[src/rtl/decode_pkg.sv]
// Shared decode types for the RV32I decode stage: ALU ops, opcodes, field layout,
// the control bundle carried to execute, and immediate/ALU helper functions.
package decode_pkg;

  typedef enum logic [3:0] {
    ALU_ADD    = 4'd0,
    ALU_SUB    = 4'd1,
    ALU_SLL    = 4'd2,
    ALU_SLT    = 4'd3,
    ALU_SLTU   = 4'd4,
    ALU_XOR    = 4'd5,
    ALU_SRL    = 4'd6,
    ALU_SRA    = 4'd7,
    ALU_OR     = 4'd8,
    ALU_AND    = 4'd9,
    ALU_PASS_B = 4'd10
  } alu_op_t;

  localparam logic [6:0] OPC_LUI    = 7'b0110111;
  localparam logic [6:0] OPC_AUIPC  = 7'b0010111;
  localparam logic [6:0] OPC_JAL    = 7'b1101111;
  localparam logic [6:0] OPC_JALR   = 7'b1100111;
  localparam logic [6:0] OPC_BRANCH = 7'b1100011;
  localparam logic [6:0] OPC_LOAD   = 7'b0000011;
  localparam logic [6:0] OPC_STORE  = 7'b0100011;
  localparam logic [6:0] OPC_OP_IMM = 7'b0010011;
  localparam logic [6:0] OPC_OP     = 7'b0110011;
  localparam logic [6:0] OPC_FENCE  = 7'b0001111;

  // Field order mirrors the instruction word, so a cast of the raw word unpacks it.
  typedef struct packed {
    logic [6:0] funct7;
    logic [4:0] rs2;
    logic [4:0] rs1;
    logic [2:0] funct3;
    logic [4:0] rd;
    logic [6:0] opcode;
  } instr_fields_t;

  typedef struct packed {
    alu_op_t    alu_op;
    logic [4:0] rd;
    logic       rd_write;
    logic       mem_read;
    logic       mem_write;
    logic       branch;
    logic       jump;
    logic       alu_src_imm;
    logic       illegal;
    logic [2:0] funct3;
  } ctrl_t;

  function automatic logic [31:0] imm_i(input logic [31:0] w);
    return {{20{w[31]}}, w[31:20]};
  endfunction

  function automatic logic [31:0] imm_s(input logic [31:0] w);
    return {{20{w[31]}}, w[31:25], w[11:7]};
  endfunction

  function automatic logic [31:0] imm_b(input logic [31:0] w);
    return {{19{w[31]}}, w[31], w[7], w[30:25], w[11:8], 1'b0};
  endfunction

  function automatic logic [31:0] imm_u(input logic [31:0] w);
    return {w[31:12], 12'b0};
  endfunction

  function automatic logic [31:0] imm_j(input logic [31:0] w);
    return {{11{w[31]}}, w[31], w[19:12], w[20], w[30:21], 1'b0};
  endfunction

  function automatic alu_op_t alu_from_funct3(input logic [2:0] f3, input logic alt);
    case (f3)
      3'b000:  return alt ? ALU_SUB : ALU_ADD;
      3'b001:  return ALU_SLL;
      3'b010:  return ALU_SLT;
      3'b011:  return ALU_SLTU;
      3'b100:  return ALU_XOR;
      3'b101:  return alt ? ALU_SRA : ALU_SRL;
      3'b110:  return ALU_OR;
      default: return ALU_AND;
    endcase
  endfunction

endpackage

[src/rtl/register_file.sv]
// 32x32 architectural register file: two combinational reads, one write port,
// x0 reads as zero and is never written.
module register_file (
  input  logic        clk,
  input  logic        rst,
  input  logic        wr_en,
  input  logic [4:0]  wr_addr,
  input  logic [31:0] wr_data,
  input  logic [4:0]  rd_addr_a,
  output logic [31:0] rd_data_a,
  input  logic [4:0]  rd_addr_b,
  output logic [31:0] rd_data_b
);

  logic [31:0] regs [32];

  always_ff @(posedge clk or posedge rst) begin
    if (rst) begin
      for (int i = 0; i < 32; i++) regs[i] <= '0;
    end else if (wr_en && wr_addr != 5'd0) begin
      regs[wr_addr] <= wr_data;
    end
  end

  assign rd_data_a = (rd_addr_a == 5'd0) ? 32'd0 : regs[rd_addr_a];
  assign rd_data_b = (rd_addr_b == 5'd0) ? 32'd0 : regs[rd_addr_b];

endmodule

[src/rtl/instruction_decode.sv]
// RV32I decode stage: edge-detected accept into a 2-entry queue, decode of the
// queue head, load-use bubble insertion, and the output register feeding execute.
module instruction_decode
  import decode_pkg::*;
(
  input  logic        clk,
  input  logic        reset,
  input  logic [31:0] i_instruction,
  input  logic        i_instruction_valid,
  input  logic [31:0] i_pc,
  input  logic        i_stall,
  input  logic        i_flush,
  input  logic        i_wb_enable,
  input  logic [4:0]  i_wb_rd,
  input  logic [31:0] i_wb_data,
  output logic        o_stall_fetch,
  output logic        o_valid,
  output logic [31:0] o_pc,
  output logic [3:0]  o_alu_op,
  output logic [31:0] o_rs1_data,
  output logic [31:0] o_rs2_data,
  output logic [31:0] o_imm,
  output logic [4:0]  o_rd,
  output logic        o_rd_write,
  output logic        o_mem_read,
  output logic        o_mem_write,
  output logic        o_branch,
  output logic        o_jump,
  output logic        o_alu_src_imm,
  output logic        o_illegal,
  output logic [2:0]  o_funct3
);

  logic          valid_q;
  logic [31:0]   fifo_instr [2];
  logic [31:0]   fifo_pc    [2];
  logic          rd_ptr, wr_ptr;
  logic [1:0]    count;
  logic          accept, push, issue, hazard, uses_rs2;
  logic [31:0]   head_instr, head_pc, imm, rf_a, rf_b, rs1_val, rs2_val;
  instr_fields_t f;
  ctrl_t         dec;

  logic          vld_p1;
  ctrl_t         ctrl_p1;
  logic [31:0]   pc_p1, imm_p1, rs1_p1, rs2_p1;

  // Fetch holds valid while idle, so only a rising edge is a new instruction.
  assign accept = i_instruction_valid & ~valid_q;
  assign push   = accept & ~i_flush & (count != 2'd2);

  assign head_instr = fifo_instr[rd_ptr];
  assign head_pc    = fifo_pc[rd_ptr];
  assign f          = instr_fields_t'(head_instr);

  always_comb begin
    dec        = '0;
    imm        = '0;
    dec.rd     = f.rd;
    dec.funct3 = f.funct3;
    case (f.opcode)
      OPC_LUI:    begin dec.alu_op = ALU_PASS_B; dec.alu_src_imm = 1'b1; dec.rd_write = 1'b1; imm = imm_u(head_instr); end
      OPC_AUIPC:  begin dec.alu_src_imm = 1'b1; dec.rd_write = 1'b1; imm = imm_u(head_instr); end
      OPC_JAL:    begin dec.jump = 1'b1; dec.rd_write = 1'b1; imm = imm_j(head_instr); end
      OPC_JALR:   begin dec.jump = 1'b1; dec.rd_write = 1'b1; dec.alu_src_imm = 1'b1; imm = imm_i(head_instr); end
      OPC_BRANCH: begin dec.branch = 1'b1; dec.alu_op = ALU_SUB; imm = imm_b(head_instr); end
      OPC_LOAD:   begin dec.mem_read = 1'b1; dec.rd_write = 1'b1; dec.alu_src_imm = 1'b1; imm = imm_i(head_instr); end
      OPC_STORE:  begin dec.mem_write = 1'b1; dec.alu_src_imm = 1'b1; imm = imm_s(head_instr); end
      OPC_OP_IMM: begin
        dec.rd_write    = 1'b1;
        dec.alu_src_imm = 1'b1;
        imm             = imm_i(head_instr);
        // Bit 30 is part of the immediate except for the shift-right pair.
        dec.alu_op      = alu_from_funct3(f.funct3, (f.funct3 == 3'b101) & f.funct7[5]);
        if (f.funct3 == 3'b001 && f.funct7 != 7'h00) dec.illegal = 1'b1;
        if (f.funct3 == 3'b101 && f.funct7 != 7'h00 && f.funct7 != 7'h20) dec.illegal = 1'b1;
      end
      OPC_OP: begin
        dec.rd_write = 1'b1;
        dec.alu_op   = alu_from_funct3(f.funct3, f.funct7[5]);
        if (!(f.funct7 == 7'h00 ||
              (f.funct7 == 7'h20 && (f.funct3 == 3'b000 || f.funct3 == 3'b101))))
          dec.illegal = 1'b1;
      end
      OPC_FENCE: ;
      default:   dec.illegal = 1'b1;
    endcase
    if (dec.illegal) begin
      dec.rd_write  = 1'b0;
      dec.mem_read  = 1'b0;
      dec.mem_write = 1'b0;
      dec.branch    = 1'b0;
      dec.jump      = 1'b0;
    end
    if (f.rd == 5'd0) dec.rd_write = 1'b0;
  end

  assign uses_rs2 = (f.opcode == OPC_OP) | (f.opcode == OPC_STORE) | (f.opcode == OPC_BRANCH);
  assign hazard   = vld_p1 & ctrl_p1.mem_read & (ctrl_p1.rd != 5'd0) &
                    ((f.rs1 == ctrl_p1.rd) | (uses_rs2 & (f.rs2 == ctrl_p1.rd)));
  assign issue    = (count != 2'd0) & ~i_stall & ~hazard;

  register_file u_rf (
    .clk       (clk),
    .rst       (reset),
    .wr_en     (i_wb_enable),
    .wr_addr   (i_wb_rd),
    .wr_data   (i_wb_data),
    .rd_addr_a (f.rs1),
    .rd_data_a (rf_a),
    .rd_addr_b (f.rs2),
    .rd_data_b (rf_b)
  );

  assign rs1_val = (i_wb_enable && i_wb_rd != 5'd0 && i_wb_rd == f.rs1) ? i_wb_data : rf_a;
  assign rs2_val = (i_wb_enable && i_wb_rd != 5'd0 && i_wb_rd == f.rs2) ? i_wb_data : rf_b;

  // Stage p0: instruction queue
  always_ff @(posedge clk or posedge reset) begin
    if (reset) begin
      valid_q <= 1'b0;
      count   <= 2'd0;
      rd_ptr  <= 1'b0;
      wr_ptr  <= 1'b0;
    end else begin
      valid_q <= i_instruction_valid;
      if (i_flush) begin
        count  <= 2'd0;
        rd_ptr <= 1'b0;
        wr_ptr <= 1'b0;
      end else begin
        if (push)  wr_ptr <= ~wr_ptr;
        if (issue) rd_ptr <= ~rd_ptr;
        case ({push, issue})
          2'b10:   count <= count + 2'd1;
          2'b01:   count <= count - 2'd1;
          default: ;
        endcase
      end
    end
  end

  always_ff @(posedge clk) begin
    if (push) begin
      fifo_instr[wr_ptr] <= i_instruction;
      fifo_pc[wr_ptr]    <= i_pc;
    end
  end

  // Stage p1: output register to execute
  always_ff @(posedge clk or posedge reset) begin
    if (reset) begin
      vld_p1  <= 1'b0;
      ctrl_p1 <= '0;
      pc_p1   <= '0;
      imm_p1  <= '0;
      rs1_p1  <= '0;
      rs2_p1  <= '0;
    end else if (i_flush) begin
      vld_p1  <= 1'b0;
      ctrl_p1 <= '0;
    end else if (!i_stall) begin
      if (issue) begin
        vld_p1  <= 1'b1;
        ctrl_p1 <= dec;
        pc_p1   <= head_pc;
        imm_p1  <= imm;
        rs1_p1  <= rs1_val;
        rs2_p1  <= rs2_val;
      end else begin
        vld_p1  <= 1'b0;
        ctrl_p1 <= '0;
      end
    end
  end

  assign o_stall_fetch = (count != 2'd0) | i_stall;
  assign o_valid       = vld_p1;
  assign o_pc          = pc_p1;
  assign o_alu_op      = ctrl_p1.alu_op;
  assign o_rs1_data    = rs1_p1;
  assign o_rs2_data    = rs2_p1;
  assign o_imm         = imm_p1;
  assign o_rd          = ctrl_p1.rd;
  assign o_rd_write    = ctrl_p1.rd_write;
  assign o_mem_read    = ctrl_p1.mem_read;
  assign o_mem_write   = ctrl_p1.mem_write;
  assign o_branch      = ctrl_p1.branch;
  assign o_jump        = ctrl_p1.jump;
  assign o_alu_src_imm = ctrl_p1.alu_src_imm;
  assign o_illegal     = ctrl_p1.illegal;
  assign o_funct3      = ctrl_p1.funct3;

endmodule

[config.mk]
export PLATFORM = ihp-sg13g2
export DESIGN_NAME = instruction_decode
export DESIGN_NICKNAME = d
export VERILOG_FILES = /design/src/rtl/decode_pkg.sv /design/src/rtl/register_file.sv /design/src/rtl/instruction_decode.sv
export SDC_FILE = /design/constraint.sdc
export NUM_CORES = 2
export LEC_CHECK = 0
export CAP_MARGIN = 20
export CORE_AREA = 18 18 612 615
export CTS_CLUSTER_DIAMETER = 100
export CTS_CLUSTER_SIZE = 6
export DETAILED_ROUTE_END_ITERATION = 6
export DIE_AREA = 0 0 630 633
export DONT_BUFFER_PORTS = 1
export MAX_ROUTING_LAYER = Metal4
export SYNTH_ARGS = -nofsm -noshare
export SYNTH_HDL_FRONTEND = slang
export SYNTH_SLANG_ARGS = --single-unit
[constraint.sdc]
create_clock -name clk -period 29 [get_ports clk]
set_input_delay 2.9 -clock clk [delete_from_list [all_inputs] [get_ports clk]]
set_output_delay 2.9 -clock clk [all_outputs]
set_load 0.005 [all_outputs]
---- Word level (Yosys, flattened, before mapping) ----
Memory sizes are Yosys's and may differ from the RTL's. A register that Yosys moved wholly into a read port is not among the register bits.
Index checks and enable logic that the tools add are counted.
word-level totals
  bits in writable memories ............... 128
  latch bits .............................. 0
  bits in registers ....................... 1,145
  ROM bits ................................ 0
  input bits .............................. 107
  output and inout port bits .............. 149
  memories ................................ 2
  logic and storage cells ................. 183
operators by class
  div/mod/pow operators ................... 0
  shift operators ......................... 0
  multiplexer cells ....................... 47
  bitwise gates (word level) .............. 23
  add/sub/neg operators ................... 2
  eq/ne operators ......................... 26
  reductions and logical operators ........ 29
  order comparisons ....................... 4
  multiply operators ...................... 0
memory list
  memory      words  width  rd ports  clocked after memory_dff  wr ports  line                      RTL
  fifo_instr  2      32     1         0                         1         instruction_decode.sv:35  logic [31:0] fifo_instr [2];
  fifo_pc     2      32     1         1                         1         instruction_decode.sv:36  logic [31:0] fifo_pc [2];
operators with widths
  cell                  number
  $bwmux W1024          1
  $bmux W32 S5          2
  $mux W32              9
  $demux W32 S5         1
  $pmux W32 S5          1
  $mux W19              3
  $pmux W4 S7           2
  $eq A7 B6 Y1 const B  4
  $mux W1               23
  $eq A7 B7 Y1 const B  3
  $eq A5 B5 Y1          4
  $ge A6 B6 Y1 const B  3
  $not A5 Y6            3
  $pmux W4 S4           1
  $logic_not A5 Y1      3
  $eq A7 B5 Y1 const B  2
  $and A1 B1 Y1         10
  $reduce_bool A5 Y1    2
  $eq A3 B3 Y1 const B  3
  $logic_and A1 B1 Y1   8
  $reduce_or A8 Y1      1
  $eq A7 B2 Y1 const B  1
  $eq A7 B4 Y1 const B  1
  $logic_not A7 Y1      1
  26 further kinds      39

---- Logic depth before layout (Yosys ltp) ----
An unclocked memory read counts as a cell.
  depth after elaboration ................. 12
  depth in mapped cells ................... 14
  gate-level depth less buffers ........... 7

---- Hierarchy ----
A second synthesis with hierarchy kept.
unflattened totals
  cells, all modules ...................... 4,925
  area total of the unflattened synthesis .. 124,643.3 um^2
by module, submodules not included
  module              area each (um^2)  seq. area each (um^2)  times used  cells an instance
  register_file       100,205.9         48,596.9               1           3,690
  instruction_decode  24,437.4          13,765.9               1           1,235

---- Worst setup path before layout ----
OpenSTA, ideal clock, no wires.
  path type ............................... input-to-output
  start ................................... input i_stall
  end ..................................... output o_stall_fetch
  data arrival time ....................... 3,387 ps
  cell stages on the path ................. 4
  required time ........................... 26,100 ps
  path slack .............................. 22,713 ps
  buffers on the path ..................... 3
  cell sequence ........................... buf_1 > buf_1 > buf_1 > nand2b_1
between the ends
  word-level cells in the longest chain between the ends .. 1
RTL lines
  what                line                       RTL
  start: declaration  instruction_decode.sv:11   input logic i_stall,
  $or A1 B1 Y1        instruction_decode.sv:177  assign o_stall_fetch = (count != 2'd0) | i_stall;
  end: declaration    instruction_decode.sv:16   output logic o_stall_fetch,
No other way between the ends.

---- Worst setup path in the final report ----
Ends and elaborated chain as after synthesis.

==> results.txt <==
----------------------------------------------------
[Outcome]
  Status ... finished, violations left
  Violations in the final reports ... max-fanout violations

[Global route]
  GRT Overall Usage ... 13.1%
  Initial antenna violation count ... 3
  Via count of the first global-routing pass ... between 40000 and 50000
  Pin count of the biggest net entering global routing ... 34
  Congestion Overflow GR ... 0
  First-pass GRT wire length ... 429000 µm

[Place]
  Detailed placement HPWL ... between 200000 and 250000 µm
  Routability congestion estimate from global placement ... about 0.61
  Number of buffer cells added on primary ports ... 0
  # placed instances ... roughly 5500

[Routing]
  DRT Metal2 WL ... approximately 150000 µm
  Routed length on Metal3 ... 139000 µm
  Routed WL ... ~300000 µm
  Via density per instance ... a little over 8
  Final ANT Viol Nets ... 0
  DRC violations left ... 0
  Number of vias after detailed routing ... between 40000 and 50000
  DR WL Metal4 ... about 16000 µm
  DR WL/cell ... around 52 µm
  Iteration count of the initial detailed-routing pass ... 5
  Violation count after the first detailed-routing iteration ... ~3800

[Clock tree]
  Clock tree from TritonCTS ... built
  Worst-Skew Late Latency ... 0.45 ns
  CTS-repair resized insts ... 0
  Number of hold buffers added after CTS ... 0
  Number of H-tree levels ... 5
  Number of buffers inserted to repair setup after CTS ... 0
  Num CTS Buffers ... around 260
  Sink Count ... 1273
  Longest Clk Path Bufs ... 4
  Clock Pin Slew Worst Setup and Hold Paths ... ~0.020 ns
  Cell at the root of the clock tree ... sg13g2_buf_16

[STA]
  Max Slew Vio Count ... 0
  Final setup fails ... 0
  Worst-Margin Slew ... 1.20 ns
  Max-fanout violation count ... 1
  Unrepaired setup endpoints after global routing ... no
  Fin. Hold Viols ... 0
  Total negative setup slack ... 0 ns
  Clock Skews ... between 0.02 and 0.025 ns
  Part of the cycle the worst path needs ... about a fifth
  Slew headroom ... 52.0%
  Max Clk Rate ... ~0.17 GHz
  Final Critical Period ... a little under 6 ns

[Power]
  Total power consumption of the routed design ... about 0.0075 W
  Standby leakage power ... around 15000 nW
  Highest ir drop seen on vdd ... slightly above 1000 µV
  Power density over cell area ... between 50 and 60 nW/µm²

[Yosys]
  Warning count from the yosys run ... 1
  Sequential area share after synthesis ... 50.7%
  Proportion of netlist area held by the largest area contributor ... between 50% and 60%
  Count of different cell masters after synthesis ... 40
  Most frequent cell after synthesis ... sg13g2_mux2_1
  Primary FF master, synth ... sg13g2_dfrbpq_1
  Instance count of the mapped netlist ... roughly 5300
  Flip-flop and latch count after synthesis ... 1273
  Commonest cells in the synthesized netlist ... 1457 x sg13g2_mux2_1, 1273 x sg13g2_dfrbpq_1, 311 x sg13g2_mux4_1, 267 x sg13g2_a22oi_1, 261 x sg13g2_buf_1
  Leading post-synthesis cells by cell area ... sg13g2_dfrbpq_1 51%, sg13g2_mux2_1 21%, sg13g2_mux4_1 9.6%
  Netlist area before placement ... 123000 µm²
  Library cell occupying the most area in the post-synthesis netlist ... sg13g2_dfrbpq_1
  Mean instance size in the synthesized netlist ... roughly 23 µm²

[Critical path]
  CP bufs+invs ... 0
  Slowest stage delay, CP ... 0.10 ns
  Cell with the biggest individual delay on the critical path ... sg13g2_nand2b_1
  Crit path required time ... 26.10 ns
  Nature of the critical path endpoint ... output pin
  Worst setup SP type ... input port
  Gate family responsible for the most delay along the worst path ... simple AND/OR/NAND/NOR gates
  Critical path class ... in2out
  Number of gates on the worst path with buffers counted ... 1
  Depth of the worst register-to-register path ... 17
  CP Max Fanout ... 21
  Worst path arrival time ... around 3.0 ns
  Chain of cells forming the critical path ... nand2b_1

[Min path]
  Worst hold path type ... reg2reg
  Instance count along the most critical hold path ... 2

[Floorplanning]
  Site Rows ... 157
  Number of tap cells added at floorplan ... 0
  Floorplan die area ... ~400000 µm²
  Die span in x ... 630 µm
  Boundary pin count ... between 200 and 300
  Core area ... approximately 350000 µm²
  Initial standard-cell utilization of the core ... 34.9%
  Vertical extent of the die ... ~630 µm

[Final layout]
  Nets ... a little under 6000
  Area growth from synthesis to layout ... 9.36%
  Fraction of final layout cells with drive strength greater than 1 ... under 10%
  Final Util ... between 30% and 40%
  Number of filler instances in the final layout ... 20533
  Final Instance Count excl. Fillers ... 5774

[Run]
  Max-Cap Viols ... 0

----------------------------------------------------
## report_power, final
part | switching (W) | internal [W]
Combinational | 0.00117 | 0.00116
Sequential | 0.000247 | 0.00294
Clock | 0.000614 | 0.00137
Total | 0.00204 | 0.00547
## area by class of cell
cell class	instances	area, µm²	area share, %
sequential	1273	62400	46.4
antenna	24	131	0.0971
inverter	90	492	0.365
multi-input combinational	3278	53100	39.5
clock buffer	274	12400	9.22
timing repair buffer	706	5120	3.81
clock inverter	1	7.26	0.00539
tie	128	929	0.690
## state kept, by name (all words and copies together), names as in the netlist, 2 cells and up
signal,flops
u_rf.regs,992
fifo_instr,64
fifo_pc,64
o_imm,32
o_pc,32
o_rs1_data,32
o_rs2_data,32
o_rd,5
o_alu_op,4
o_funct3,3
count,2
## per-layer routing
metal | track usage, % | part of all wire, %
Metal3 | 15.5 | 46
Metal4 | 0.666 | 5.4
Metal2 | 22.4 | 49
Metal5 | - | 0
## stage by stage
| stage | cell area (µm²) | setup slack, ns | hold WS, ns |
|---|---|---|---|
| 2_1_floorplan | 124000 | 6.73 | 0.268 |
| 3_3_place_gp | 122000 | 23.09 | 0.291 |
| 3_5_place_dp | 122000 | 23.09 | 0.296 |
| 4_1_cts | 134000 | 23.10 | 0.303 |
| 5_1_grt | 134000 | 23.09 | 0.318 |
| 6_report | 135000 | 23.10 | 0.297 |
## cell usage in the layout (no fill, tap or decap), drive strengths merged
cell type,Yosys,routed
a21o,21,21
a21oi,160,160
a221oi,66,66
a22oi,267,267
and2,56,56
and3,5,5
and4,3,3
antennanp,0,24
buf,642,980
dfrbpq,1273,1273
inv,90,91
mux2,1457,1457
mux4,311,311
nand2,189,189
nand2b,25,25
nand3,78,78
nand3b,18,18
nand4,82,82
nor2,165,165
nor2b,56,56
nor3,66,66
nor4,17,17
o21ai,159,159
or2,22,22
or3,10,10
or4,19,19
tiehi,1,128
xnor2,22,22
xor2,4,4
## cells by family after synthesis
family	Yosys count	share of synthesized area, %
compound gates	673	5.89
mux	1768	31.1
simple gates	811	5.83
xor+xnor	26	0.307
buf+inv	732	6.15
flops	1273	50.7
other cells	1	0.00590
## final timing paths
path	slack (ns)	end	start
max reg2reg	24.51	o_rs1_data[14]$_DFFE_PP0P_	fifo_instr[1][15]$_DFFE_PP_
max in group asynchronous	23.87	u_rf.regs[461]$_DFFE_PP0P_	reset
min in group asynchronous	2.75	u_rf.regs[159]$_DFFE_PP0P_	reset
min	0.30	o_pc[11]$_DFFE_PP0P_	o_pc[11]$_DFFE_PP0P_
min reg2reg	0.30	o_pc[11]$_DFFE_PP0P_	o_pc[11]$_DFFE_PP0P_
max	23.10	o_stall_fetch	i_stall
Note: power is estimated with default switching activity, not from simulation.
